**src/rtl/regfile_pkg.sv**
```systemverilog
// Shared constants for the two-write/two-read register file.
package regfile_pkg;

    localparam int unsigned DEFAULT_WIDTH = 8;
    localparam int unsigned DEFAULT_DEPTH = 8;

    localparam logic MODE_OVR = 1'b0;
    localparam logic MODE_ACC = 1'b1;

endpackage

```
**src/rtl/regcell.sv**
```systemverilog
// One register word with synchronous reset and enable-qualified load.
module regcell
    import regfile_pkg::*;
#(
    parameter int unsigned WIDTH = DEFAULT_WIDTH
) (
    input  logic             clk,
    input  logic             rst,
    input  logic             en,
    input  logic             wsel,
    input  logic [WIDTH-1:0] d_in,
    output logic [WIDTH-1:0] q_out
);

    logic [WIDTH-1:0] value_d;
    logic [WIDTH-1:0] value_q;

    always_comb begin
        value_d = value_q;
        if (rst) begin
            value_d = '0;
        end else if (en && wsel) begin
            value_d = d_in;
        end
    end

    always_ff @(posedge clk) begin
        value_q <= value_d;
    end

    assign q_out = value_q;

endmodule

```
**src/rtl/regfile_2w2r.sv**
```systemverilog
// Register file with two arbitrated write ports (overwrite/accumulate) and
// two registered write-first read ports.
module regfile_2w2r
    import regfile_pkg::*;
#(
    parameter int unsigned WIDTH = DEFAULT_WIDTH,
    parameter int unsigned DEPTH = DEFAULT_DEPTH,
    parameter int unsigned AW    = $clog2(DEPTH)
) (
    input  logic             clk,
    input  logic             rst,
    input  logic             en,
    input  logic             we1,
    input  logic             mode1,
    input  logic [AW-1:0]    waddr1,
    input  logic [WIDTH-1:0] in1,
    input  logic             we2,
    input  logic             mode2,
    input  logic [AW-1:0]    waddr2,
    input  logic [WIDTH-1:0] in2,
    input  logic [AW-1:0]    raddr1,
    input  logic [AW-1:0]    raddr2,
    output logic [WIDTH-1:0] out1,
    output logic [WIDTH-1:0] out2,
    output logic             collision
);

    logic [WIDTH-1:0] word_q   [DEPTH];
    logic [WIDTH-1:0] word_nxt [DEPTH];
    logic [DEPTH-1:0] wsel;
    logic             coll_hit;
    logic [WIDTH-1:0] rd1_nxt;
    logic [WIDTH-1:0] rd2_nxt;

    logic [WIDTH-1:0] out1_d, out1_q;
    logic [WIDTH-1:0] out2_d, out2_q;
    logic             collision_d, collision_q;

    // Per-word arbitration: port 2 wins a shared address; out-of-range
    // addresses match no word and are therefore dropped.
    always_comb begin
        logic hit1;
        logic hit2;
        wsel     = '0;
        coll_hit = 1'b0;
        hit1     = 1'b0;
        hit2     = 1'b0;
        for (int i = 0; i < int'(DEPTH); i++) begin
            word_nxt[i] = word_q[i];
            hit1 = we1 && (waddr1 == AW'(i));
            hit2 = we2 && (waddr2 == AW'(i));
            if (hit2) begin
                wsel[i]     = 1'b1;
                word_nxt[i] = (mode2 == MODE_ACC) ? word_q[i] + in2 : in2;
            end else if (hit1) begin
                wsel[i]     = 1'b1;
                word_nxt[i] = (mode1 == MODE_ACC) ? word_q[i] + in1 : in1;
            end
            if (hit1 && hit2) begin
                coll_hit = 1'b1;
            end
        end
    end

    // Read muxes tap the post-write values so reads are write-first.
    always_comb begin
        rd1_nxt = '0;
        rd2_nxt = '0;
        for (int i = 0; i < int'(DEPTH); i++) begin
            if (raddr1 == AW'(i)) rd1_nxt = word_nxt[i];
            if (raddr2 == AW'(i)) rd2_nxt = word_nxt[i];
        end
    end

    always_comb begin
        out1_d      = out1_q;
        out2_d      = out2_q;
        collision_d = collision_q;
        if (rst) begin
            out1_d      = '0;
            out2_d      = '0;
            collision_d = 1'b0;
        end else if (en) begin
            out1_d      = rd1_nxt;
            out2_d      = rd2_nxt;
            collision_d = coll_hit;
        end
    end

    always_ff @(posedge clk) begin
        out1_q      <= out1_d;
        out2_q      <= out2_d;
        collision_q <= collision_d;
    end

    for (genvar g = 0; g < int'(DEPTH); g++) begin : g_cell
        regcell #(
            .WIDTH(WIDTH)
        ) u_cell (
            .clk  (clk),
            .rst  (rst),
            .en   (en),
            .wsel (wsel[g]),
            .d_in (word_nxt[g]),
            .q_out(word_q[g])
        );
    end

    assign out1      = out1_q;
    assign out2      = out2_q;
    assign collision = collision_q;

endmodule

```
**config.mk**
```make
export PLATFORM = asap7
export DESIGN_NAME = regfile_2w2r
export DESIGN_NICKNAME = d
export VERILOG_FILES = /design/src/rtl/regfile_pkg.sv /design/src/rtl/regcell.sv /design/src/rtl/regfile_2w2r.sv
export SDC_FILE = /design/constraint.sdc
export NUM_CORES = 1
export LEC_CHECK = 0
export BUFFER_PORTS_ARGS = -buffer_cell BUFx4_ASAP7_75t_R
export CAP_MARGIN = 20
export CORE_MARGIN = 1.2
export CORE_UTILIZATION = 60
export CORNER = TC
export CTS_CLUSTER_SIZE = 10
export DETAILED_ROUTE_END_ITERATION = 16
export PLACE_DENSITY = 0.92
export SYNTH_ARGS = -nofsm -noshare
export SYNTH_HDL_FRONTEND = slang
export SYNTH_HIERARCHICAL = 1
export SYNTH_MINIMUM_KEEP_SIZE = 0
export SYNTH_SLANG_ARGS = --single-unit
```
**constraint.sdc**
```tcl
# times in ps, capacitances in fF
create_clock -name clk -period 970 [get_ports clk]
set_input_delay 242.5 -clock clk [delete_from_list [all_inputs] [get_ports clk]]
set_output_delay 242.5 -clock clk [all_outputs]
set_load 2 [all_outputs]
```
==> results of run 1 <==
==> cell usage in the layout, fill, tap and decap left out, drive strengths merged, types with 43 or more instances in the layout <==
master / n
AND2: 124
AND3: 137
AO21: 159
AOI21: 100
BUF: 68
DFFHQN: 81
FA: 49
INV: 225
MAJ: 50
NAND2: 67
OA21: 141
OA211: 67
XNOR2: 43
==> area by class of cell <==
class                      count  area [um^2]
tap                          130        3.791
sequential                    81        23.62
clock inverter                 3       0.3791
clock buffer                  13        2.114
inverter                     222        9.827
multi-input combinational   1290        145.5
fill                        1546        121.9
timing repair buffer          55        5.613
==> worst register-to-register path, stage by stage (launching register included) <==
cell and delay [ps]:
DFFHQNx1_ASAP7_75t_R 66, INVx1_ASAP7_75t_R 32, AND2x2_ASAP7_75t_R 31, FAx1_ASAP7_75t_R 17
INVx1_ASAP7_75t_R 19, FAx1_ASAP7_75t_R 19, INVx1_ASAP7_75t_R 26, FAx1_ASAP7_75t_R 23
INVx1_ASAP7_75t_R 20, FAx1_ASAP7_75t_R 25, FAx1_ASAP7_75t_R 72, AND2x2_ASAP7_75t_R 28
AO21x1_ASAP7_75t_R 22, OA211x2_ASAP7_75t_R 31, AO21x2_ASAP7_75t_R 31, OA211x2_ASAP7_75t_R 34
AO221x1_ASAP7_75t_R 32, AO21x1_ASAP7_75t_R 22, AO221x1_ASAP7_75t_R 32, OA21x2_ASAP7_75t_R 24
==> logic make-up (layout without fill, tap and decap cells) <==
logic type                 after synthesis  count (layout)
AOI/OAI and AO/OA                      639             639
xor gates and xnor gates                57              57
adders and majority gates               99              99
buffers and inverters                  366             293
DFF                                     81              81
and+or+nand+nor                        495             495
==> per-stage QoR <==
stage                     instances  hold WS [ps]  total power [mW]
after detailed placement       1778         63.72            0.2028
after global routing           1794         65.16            0.2939
after CTS                      1794         63.40            0.2866
after floorplan                1737         56.69            0.1886
after global placement         1778         61.65            0.2014
final                          1794         63.68            0.2902
==> power groups by stage <==
stage / clock network (mW) / logic [mW] / registers (mW)
after global routing: 0.0906 / 0.102 / 0.101
final: 0.0890 / 0.0998 / 0.101
after detailed placement: 0 / 0.0971 / 0.106
after floorplan: 0 / 0.0830 / 0.106
after global placement: 0 / 0.0958 / 0.106
after CTS: 0.0879 / 0.0973 / 0.101
==> Yosys cell counts, types with 43 or more instances <==
cell type             count  area [um^2]
OA21x2_ASAP7_75t_R      141        14.39
XNOR2x2_ASAP7_75t_R      43        6.896
DFFHQNx1_ASAP7_75t_R     81        23.62
AND2x2_ASAP7_75t_R      124        10.85
OA211x2_ASAP7_75t_R      67        7.815
AND3x1_ASAP7_75t_R      137        11.98
INVx1_ASAP7_75t_R       219        9.579
AO21x1_ASAP7_75t_R      157        13.73
FAx1_ASAP7_75t_R         49        10.00
MAJx2_ASAP7_75t_R        50        6.561
BUFx2_ASAP7_75t_R       108        7.873
NAND2x1_ASAP7_75t_R      67        5.861
AOI21x1_ASAP7_75t_R     100        11.66
==> worst paths after layout <==
| check | cells past startpoint | slack, ps | end | start |
|---|---|---|---|---|
| setup / recovery | 19 | 245 | out1[5]$_SDFFE_PP0P_ | in1[0] |
| hold / removal | 1 | 64 | out1[4]$_SDFFE_PP0P_ | out1[4]$_SDFFE_PP0P_ |
| hold reg to reg | 1 | 64 | out1[4]$_SDFFE_PP0P_ | out1[4]$_SDFFE_PP0P_ |
| setup reg to reg | 19 | 366 | out1[5]$_SDFFE_PP0P_ | g_cell[6].u_cell/q_out[0]$_SDFFE_PP0P_ |
==> layer usage <==
metal,routed length (um),up-vias,track usage
M1,-,5883,-
M2,1429,8671,0.3308
M3,2532,2007,0.3026
M4,1142,262,0.06618
M5,235,26,0.04532
M6,26,0,0
M7,0,-,0
==> state kept, by name, summed over array words and instances, names as in the netlist <==
| register | count |
|---|---|
| collision | 1 |
| g_cell.u_cell/q_out | 64 |
| out1 | 8 |
| out2 | 8 |
==> impl_metrics.json, run 1 <==
{
  "p_seq_frac": 0.349,
  "slowest_stage": "FAx1_ASAP7_75t_R",
  "synth_adder_area_share": 0.08606,
  "grt.overflow.total": 0,
  "avgRoutedWirePerCell_um": 2.991,
  "p_sw_frac": 0.3666,
  "placement.setup.worst_slack_ps": 176.1,
  "htreeDepth": 3,
  "clock.fmax_mhz": 1380,
  "yosys_register_bits": 81,
  "worst-endpoint-arrival_ps": 794,
  "gate_count_of_the_mapped_netlist": 1737,
  "detailedRoute.firstIterationViolations": 590,
  "final_hold_violation_count": 0,
  "num-nets-final": 1743,
  "tritoncts": "built",
  "critical_path.max_stage_delay_ps": 72,
  "max_slew.worst_pin.slew_ps": 235.1,
  "maximum_vdd_ir_drop_v": 0.0008687,
  "hp-class": "flip-flop to flip-flop",
  "vias": 16850,
  "power_report.internal_total_uw": 183.7,
  "setup.worst_path.start_class": "input port",
  "port_buffers": 51,
  "synth-warning-count": 40,
  "io-pin-count": 52,
  "period_minus_slack_ps": 724.7,
  "report.final.setup_viol": 0,
  "power.density_nw_per_um2": 1521,
  "clock_latency_ps": 70,
  "relSlewSlack": 0.2655,
  "cts.repair_timing.setup_buffer_count": 0,
  "run_status": "complete, no violations",
  "worstPathRequired_ps": 1039,
  "place_hpwl_um": 3978,
  "fin_tns_setup_ps": 0,
  "die_outline_height_um": 20.31,
  "dieWidth_um": 20.31,
  "layout-drive-gt1-share": 0.3606,
  "timing_worst_setup_path_type": "input port to flip-flop",
  "synth_cell_types": 48,
  "power.combinational.fraction": 0.344,
  "synth_simple_gate_area_share": 0.2337,
  "finalWirelength_um": 5366,
  "largest_delay_share_family_worst_path": "compound AO/OA/AOI/OAI gates",
  "groute.usage.overall": 0.1528,
  "finish.instance_area_um2": 190.8,
  "syn-num-nets": 1821,
  "max_cap_violations": 0,
  "cpMostUsedCell": "FAx1_ASAP7_75t_R",
  "synth_compound_area_frac": 0.3886,
  "synthesis.area_um2": 192.5,
  "drv_slew": 0,
  "effective_utilization_at_floorplan": 0.6154,
  "grt_first_pass_wirelength_um": 7929,
  "cts_sinks": 81,
  "via_per_inst": 9.392,
  "p_clk_frac": 0.307,
  "cts.clk_slew.worst_paths_ps": 29,
  "combinational_family_with_the_most_area_after_synthesis": "compound AO/OA/AOI/OAI gates",
  "end_kind": "flip-flop",
  "cts-resized-gates": 0,
  "num_antenna_cells": 0,
  "crit_fanout": 28,
  "grt_start_max_net_pins": 75,
  "ant_nets": 0,
  "finClkSkew_ps": 5.011,
  "rows": 65,
  "fp.dieArea_um2": 412.5,
  "via_count_of_the_first_global_routing_pass": 14620,
  "synthToLayoutAreaGrowth_pct": -0.8485,
  "ctsRootBufferMaster": "BUFx4_ASAP7_75t_R",
  "total_cts_buffers": 9,
  "hold_fix_buffers_at_cts": 0,
  "synth_ff_type": "DFFHQNx1_ASAP7_75t_R",
  "post_synth_xor_area_fraction": 0.04750,
  "postLayoutCoreUtil": 0.6102,
  "cellLeakagePower_nw": 186.7,
  "finalWeightedCongestion": 0.6636,
  "placedInstanceArea_um2": 188.3,
  "critical_path_buf_inv_count": 4,
  "post-route-period-util": 0.7471,
  "crit_chain": "BUFx4 > AND2x2 > FAx1 > INVx1 > FAx1 > INVx1 > FAx1 > INVx1 > FAx1 > FAx1 > AND2x2 > AO21x1 > OA211x2 > AO21x2 > OA211x2 > AO221x1 > AO21x1 > AO221x1 > OA21x2",
  "first_pass_iters": 4,
  "timing.final.ws_setup_ps": 245.3,
  "power.net_switching_uw": 106.4,
  "synthesis.area_per_instance_um2": 0.1108,
  "max-clock-path-buffers": 2,
  "core_um2": 312.7,
  "setup_repair_after_global_routing_missed_its_margin": "false",
  "synth_sequential_area_ratio": 0.1227,
  "drc_violation_count_after_routing": 0,
  "synthArstFlopShare": 0
}
Note: power is estimated with default switching activity, not from simulation.
==> inputs of run 2 (changes only) <==
==> constraint.sdc (replaced) <==
# times in ps, capacitances in fF
create_clock -name clk -period 722 [get_ports clk]
set_input_delay 180.5 -clock clk [delete_from_list [all_inputs] [get_ports clk]]
set_output_delay 180.5 -clock clk [all_outputs]
set_load 2 [all_outputs]
==> run 2 against run 1 <==
  * Cell area grew 1.1%
  * Critical path type unchanged
  * Clock-buffer cell count shrank 2
  * Flip-flop and latch count is the same
  * Cell count grew 0.78%
  * Utilization grew 0.68 points
==> impl_metrics.json, run 2 (same netlist as run 1, synthesis figures left out) <==
{
  "run_status": "complete, no violations",
  "total_cts_buffers": 9,
  "effective_utilization_at_floorplan": 0.6154,
  "dieWidth_um": 20.31,
  "p_seq_frac": 0.347,
  "io-pin-count": 52,
  "setup_slack_of_the_most_critical_reg_to_reg_path_ps": 106,
  "max_reg_flops": 64,
  "cts.clk_slew.worst_paths_ps": 32,
  "htreeDepth": 3,
  "final_hold_violation_count": 0,
  "core_um2": 312.7,
  "finalWirelength_um": 5445,
  "period_minus_slack_ps": 646.0,
  "clock.fmax_mhz": 1548,
  "layout-drive-gt1-share": 0.3659,
  "report.final.setup_viol": 0,
  "port_buffers": 51,
  "power.combinational.fraction": 0.348,
  "drc_violation_count_after_routing": 0,
  "maximum_vdd_ir_drop_v": 0.0009510,
  "cellLeakagePower_nw": 188.2,
  "finalWeightedCongestion": 0.6550,
  "end_kind": "flip-flop",
  "setup.worst_path.start_class": "input port",
  "rows": 65,
  "grt.overflow.total": 0,
  "max-clock-path-buffers": 2,
  "grt_first_pass_wirelength_um": 8050,
  "groute.usage.overall": 0.1544,
  "fp.dieArea_um2": 412.5,
  "worst-endpoint-arrival_ps": 713,
  "cts_sinks": 81,
  "power.density_nw_per_um2": 2031,
  "drv_slew": 0,
  "fin_tns_setup_ps": 0,
  "final_common_cell": "INVx1_ASAP7_75t_R",
  "via_per_inst": 9.555,
  "crit_fanout": 4,
  "place_hpwl_um": 4098,
  "power.net_switching_uw": 148.7,
  "setup_repair_after_global_routing_missed_its_margin": "false",
  "p_clk_frac": 0.305,
  "p_sw_frac": 0.3795,
  "clock_latency_ps": 72,
  "relSlewSlack": 0.5036,
  "hold_fix_buffers_at_cts": 0,
  "worstPathRequired_ps": 789,
  "hp-class": "flip-flop to flip-flop",
  "power_report.internal_total_uw": 242.9,
  "num_antenna_cells": 0,
  "num-nets-final": 1757,
  "finClkSkew_ps": 7.314,
  "max_slew.worst_pin.slew_ps": 158.9,
  "timing.final.ws_setup_ps": 75.97,
  "grt_start_max_net_pins": 81,
  "placement.setup.worst_slack_ps": 9.360,
  "synthToLayoutAreaGrowth_pct": 0.2577,
  "via_count_of_the_first_global_routing_pass": 14710,
  "detailedRoute.firstIterationViolations": 586,
  "max_cap_violations": 0,
  "tritoncts": "built",
  "first_pass_iters": 4,
  "ant_nets": 0,
  "avgRoutedWirePerCell_um": 3.012,
  "timing_worst_setup_path_type": "input port to flip-flop",
  "vias": 17280,
  "ctsRootBufferMaster": "BUFx4_ASAP7_75t_R",
  "cts-resized-gates": 0,
  "die_outline_height_um": 20.31,
  "cts.repair_timing.setup_buffer_count": 0,
  "top_library_cells_by_usage_in_the_layout_fill_and_taps_aside": "219 x INVx1_ASAP7_75t_R, 157 x AO21x1_ASAP7_75t_R, 141 x OA21x2_ASAP7_75t_R",
  "post-route-period-util": 0.8948
}
[run 2: per-layer routing]
| layer | up-vias | track usage | wire [um] |
|---|---|---|---|
| M7 | - | 0 | 0 |
| M6 | 0 | 0 | 19 |
| M5 | 21 | 0.03804 | 230 |
| M4 | 318 | 0.06741 | 1173 |
| M3 | 2173 | 0.3108 | 2588 |
| M2 | 8855 | 0.3346 | 1433 |
| M1 | 5909 | - | - |
[run 2: worst paths after layout]
check                                         start                   end  cells after the start
max                                          in1[0]  out1[5]$_SDFFE_PP0P_                     19
min reg2reg                    out1[4]$_SDFFE_PP0P_  out1[4]$_SDFFE_PP0P_                      1
min                            out1[4]$_SDFFE_PP0P_  out1[4]$_SDFFE_PP0P_                      1
max reg2reg  g_cell[6].u_cell/q_out[0]$_SDFFE_PP0P_  out1[5]$_SDFFE_PP0P_                     19
[run 2: final cells by class]
cell class / instances / area, um^2
Sequential cell: 81 / 23.62
Fill cell: 1475 / 119.8
Tap cell: 130 / 3.791
Clock inverter: 5 / 1.487
Inverter: 222 / 9.827
Clock buffer: 11 / 1.793
Timing Repair Buffer: 69 / 6.955
Multi-Input combinational cell: 1290 / 145.5
[run 2: through the flow]
stage                     instance area [um^2]  std cells  power (mW)  hold WS, ps  utilization
after floorplan                          192.7       1737      0.2537        56.69            -
after global placement                   189.7       1792      0.2728        60.88       0.6065
after detailed placement                 189.7       1792      0.2746        62.39       0.6065
after CTS                                193.0       1808      0.3870        61.80       0.6170
after global routing                     193.0       1808      0.3972        63.40       0.6170
final                                    193.0       1808      0.3918        62.06       0.6170
[run 2: critical path: stages]
cell and delay, ps:
BUFx4_ASAP7_75t_R 25, AND2x2_ASAP7_75t_R 24, FAx1_ASAP7_75t_R 20, INVx1_ASAP7_75t_R 20
FAx1_ASAP7_75t_R 24, INVx1_ASAP7_75t_R 26, FAx1_ASAP7_75t_R 27, INVx1_ASAP7_75t_R 20
FAx1_ASAP7_75t_R 35, FAx1_ASAP7_75t_R 54, AND2x2_ASAP7_75t_R 27, AO21x1_ASAP7_75t_R 21
OA211x2_ASAP7_75t_R 32, AO21x2_ASAP7_75t_R 32, OA211x2_ASAP7_75t_R 34, AO221x1_ASAP7_75t_R 31
AO21x1_ASAP7_75t_R 21, AO221x1_ASAP7_75t_R 31, OA21x2_ASAP7_75t_R 24
[run 2: power by group through the flow]
stage | Clock, mW | Combinational (mW) | Sequential, mW
CTS | 0.118 | 0.133 | 0.136
finish | 0.119 | 0.136 | 0.136
floorplan | 0 | 0.112 | 0.142
global placement | 0 | 0.131 | 0.142
detailed placement | 0 | 0.133 | 0.142
global route | 0.122 | 0.139 | 0.136
==> inputs of run 3 (changes only) <==
--- a/config.mk
+++ b/config.mk
@@ -15,6 +15,4 @@
 export PLACE_DENSITY = 0.92
 export SYNTH_ARGS = -nofsm -noshare
 export SYNTH_HDL_FRONTEND = slang
-export SYNTH_HIERARCHICAL = 1
-export SYNTH_MINIMUM_KEEP_SIZE = 0
 export SYNTH_SLANG_ARGS = --single-unit
==> constraint.sdc (replaced) <==
# times in ps, capacitances in fF
create_clock -name clk -period 722 [get_ports clk]
set_input_delay 180.5 -clock clk [delete_from_list [all_inputs] [get_ports clk]]
set_output_delay 180.5 -clock clk [all_outputs]
set_load 1 [all_outputs]
==> run 3 against run 2 <==
  * Clock skew decreased by 0.74 ps
  * Non-clock buffer count is 7 higher
  * Sequential share of layout area is 1.0 points higher
  * Cell area fell by 7.5%
  * Critical path type unchanged
  * Sequential power increased by 9%
  * Combinational power increased by 46%
  * Cell count shrank 7.5%
  * Clock power decreased by 24%
  * Register-to-register slack got worse by 2 ps
  * Area after synthesis fell by 9.1%
==> impl_metrics.json, run 3 <==
{
  "finalWeightedCongestion": 0.6765,
  "crit_fanout": 4,
  "max_reg_flops": 64,
  "critical_path.max_stage_delay_ps": 70,
  "post-route-period-util": 0.9031,
  "die_outline_height_um": 19.48,
  "worst-endpoint-arrival_ps": 712,
  "fp.dieArea_um2": 379.3,
  "cts.clk_slew.worst_paths_ps": 30,
  "maximum_vdd_ir_drop_v": 0.001013,
  "max_cap_violations": 0,
  "dieWidth_um": 19.48,
  "cts_sinks": 81,
  "timing_worst_setup_path_type": "input port to flip-flop",
  "crit_chain": "BUFx4 > BUFx3 > AND2x2 > MAJx2 > MAJx2 > MAJx2 > MAJx2 > FAx1 > INVx1 > FAx1 > AO21x1 > OR2x2 > OA211x2 > AO21x1 > NOR2x1 > AO21x1 > AO221x1 > AO221x1 > OA21x2",
  "hold_fix_buffers_at_cts": 0,
  "run_status": "complete, no violations",
  "relSlewSlack": 0.1460,
  "port_buffers": 51,
  "top_library_cells_by_usage_in_the_layout_fill_and_taps_aside": "165 x INVx1_ASAP7_75t_R, 154 x AO21x1_ASAP7_75t_R, 131 x NAND2x1_ASAP7_75t_R",
  "m3_usage": 0.3199,
  "core_um2": 284.7,
  "rows": 62,
  "synthesis.area_um2": 174.9,
  "hold_ws_ps": 72.75,
  "cts-resized-gates": 0,
  "total_cts_buffers": 9,
  "layout.cells.non_filler": 1672,
  "setup.worst_path.start_class": "input port",
  "gr-max-usage-layer": "M2",
  "max-clock-path-buffers": 2,
  "ctsRootBufferMaster": "BUFx4_ASAP7_75t_R",
  "final_common_cell": "INVx1_ASAP7_75t_R",
  "ant_nets": 0,
  "layout-drive-gt1-share": 0.3753,
  "synth_top_area_frac": 0.1350,
  "gate_count_of_the_mapped_netlist": 1591,
  "avgRoutedWirePerCell_um": 3.141,
  "synthArstFlopShare": 0,
  "finish.instance_area_um2": 178.4,
  "max_slew.worst_pin.slew_ps": 273.3,
  "cpMostUsedCell": "MAJx2_ASAP7_75t_R",
  "power.density_nw_per_um2": 2450,
  "period_minus_slack_ps": 652.1,
  "m2_usage_grt": 0.3199,
  "finalWirelength_um": 5251,
  "setup_repair_after_global_routing_missed_its_margin": "false",
  "via_count_of_the_first_global_routing_pass": 13970,
  "clock.fmax_mhz": 1534,
  "tritoncts": "built",
  "end_kind": "flip-flop",
  "groute.usage.overall": 0.1611,
  "num-nets-final": 1627,
  "place_hpwl_um": 3927,
  "detailedRoute.firstIterationViolations": 546,
  "cellLeakagePower_nw": 161.7,
  "worstPathRequired_ps": 782,
  "final_hold_violation_count": 0,
  "grt_start_max_net_pins": 80,
  "via_per_inst": 9.560,
  "placedInstanceArea_um2": 176.1,
  "grt_first_pass_wirelength_um": 7722,
  "slowest_stage": "FAx1_ASAP7_75t_R",
  "hp-class": "flip-flop to flip-flop",
  "vias": 15980,
  "num_antenna_cells": 0,
  "grt.overflow.total": 0,
  "drv_slew": 0,
  "yosys-top-cells-area": "DFFHQNx1_ASAP7_75t_R 14%, OA211x2_ASAP7_75t_R 8.6%, AO21x1_ASAP7_75t_R 7.7%",
  "synth_ff_type": "DFFHQNx1_ASAP7_75t_R",
  "cts.repair_timing.setup_buffer_count": 0,
  "synthTopCellsByCount": "166 x INVx1_ASAP7_75t_R, 154 x AO21x1_ASAP7_75t_R, 131 x NAND2x1_ASAP7_75t_R",
  "synth.largest_area_cell": "DFFHQNx1_ASAP7_75t_R",
  "finClkSkew_ps": 6.578,
  "fin_tns_setup_ps": 0,
  "report.final.setup_viol": 0,
  "place_inst": 1656,
  "first_pass_iters": 4,
  "io-pin-count": 52,
  "clock_latency_ps": 72,
  "synth_cell_types": 39,
  "drc_violation_count_after_routing": 0,
  "synth_sequential_area_ratio": 0.1350,
  "synth-warning-count": 1,
  "htreeDepth": 3,
  "effective_utilization_at_floorplan": 0.6144,
  "n_fill_cell": 1325,
  "synthToLayoutAreaGrowth_pct": 1.975,
  "yosys_register_bits": 81,
  "synthesis.area_per_instance_um2": 0.1100,
  "most_numerous_cell_in_the_yosys_netlist": "INVx1_ASAP7_75t_R",
  "globalRoutem4Util": 0.07631,
  "syn-num-nets": 1675
}
-- run 3: cell types whose count changed in the layout (fill, tap and decap cells not counted), sizes merged, moves of 46 or more --
cell	previous run	this run
OA21	141	61
AND3	137	68
NAND2	67	131
OA211	67	129
AOI21	100	42
INV	223	177
-- run 3: metrics by stage --
| stage | util | worst slack, ps | total power, mW |
|---|---|---|---|
| 2_1_floorplan | - | 0.2460 | 0.3153 |
| 3_3_place_gp | 0.6185 | 2.612 | 0.3435 |
| 3_5_place_dp | 0.6185 | 0.8314 | 0.3469 |
| 4_1_cts | 0.6265 | 73.11 | 0.4310 |
| 5_1_grt | 0.6265 | 60.91 | 0.4448 |
| 6_report | 0.6265 | 69.93 | 0.4371 |
-- run 3: final timing paths --
path	from	to	slack, ps	cells after the start
worst max-delay path	in1[0]	out2[6]$_SDFFE_PP0P_	70	19
worst min-delay path	collision$_SDFFE_PP0P_	collision$_SDFFE_PP0P_	73	2
worst max register to register	g_cell[6].u_cell.q_out[0]$_SDFFE_PP0P_	out1[5]$_SDFFE_PP0P_	104	19
worst min register to register	collision$_SDFFE_PP0P_	collision$_SDFFE_PP0P_	73	2
-- run 3: area by class of cell --
type	count	area, um^2	area share
inverters	173	7.713	0.04323
well taps	124	3.616	0.02027
repair buffers	76	7.509	0.04209
multi-input cells	1202	133.7	0.7492
clock inverters	7	1.371	0.007682
clock buffers	9	0.9185	0.005149
flip-flops and latches	81	23.62	0.1324
-- run 3: report_power, final --
| part | internal [mW] | leakage [nW] | switching (mW) |
|---|---|---|---|
| Combinational | 0.0898 | 142 | 0.108 |
| Clock | 0.0292 | 2.00 | 0.0619 |
| Sequential | 0.140 | 18.0 | 0.00809 |
| Total | 0.259 | 162 | 0.178 |
-- run 3: per-layer routing --
metal | vias to the layer above | wire length [um]
M3 | 1945 | 2417
M4 | 345 | 1088
M1 | 5446 | -
M2 | 8212 | 1316
M5 | 29 | 386
M7 | - | 12
M6 | 7 | 29
-- run 3: critical path: cells and delay by family --
kind | cells | cell delay, ps
AO/OA/AOI/OAI | 7 | 186
adder cells (fa/ha/maj) | 6 | 219
buffers and inverters | 3 | 64
AND/OR/NAND/NOR | 3 | 59
-- run 3: cells by family (layout without fill, tap and decap cells) --
family | after synthesis | in the layout | share of synthesized area
compound gates | 517 | 517 | 0.3377
xor+xnor | 66 | 66 | 0.06051
fa+ha+maj | 103 | 103 | 0.09767
buf+inv | 308 | 265 | 0.1010
flops | 81 | 81 | 0.1350
simple gates | 516 | 516 | 0.2681
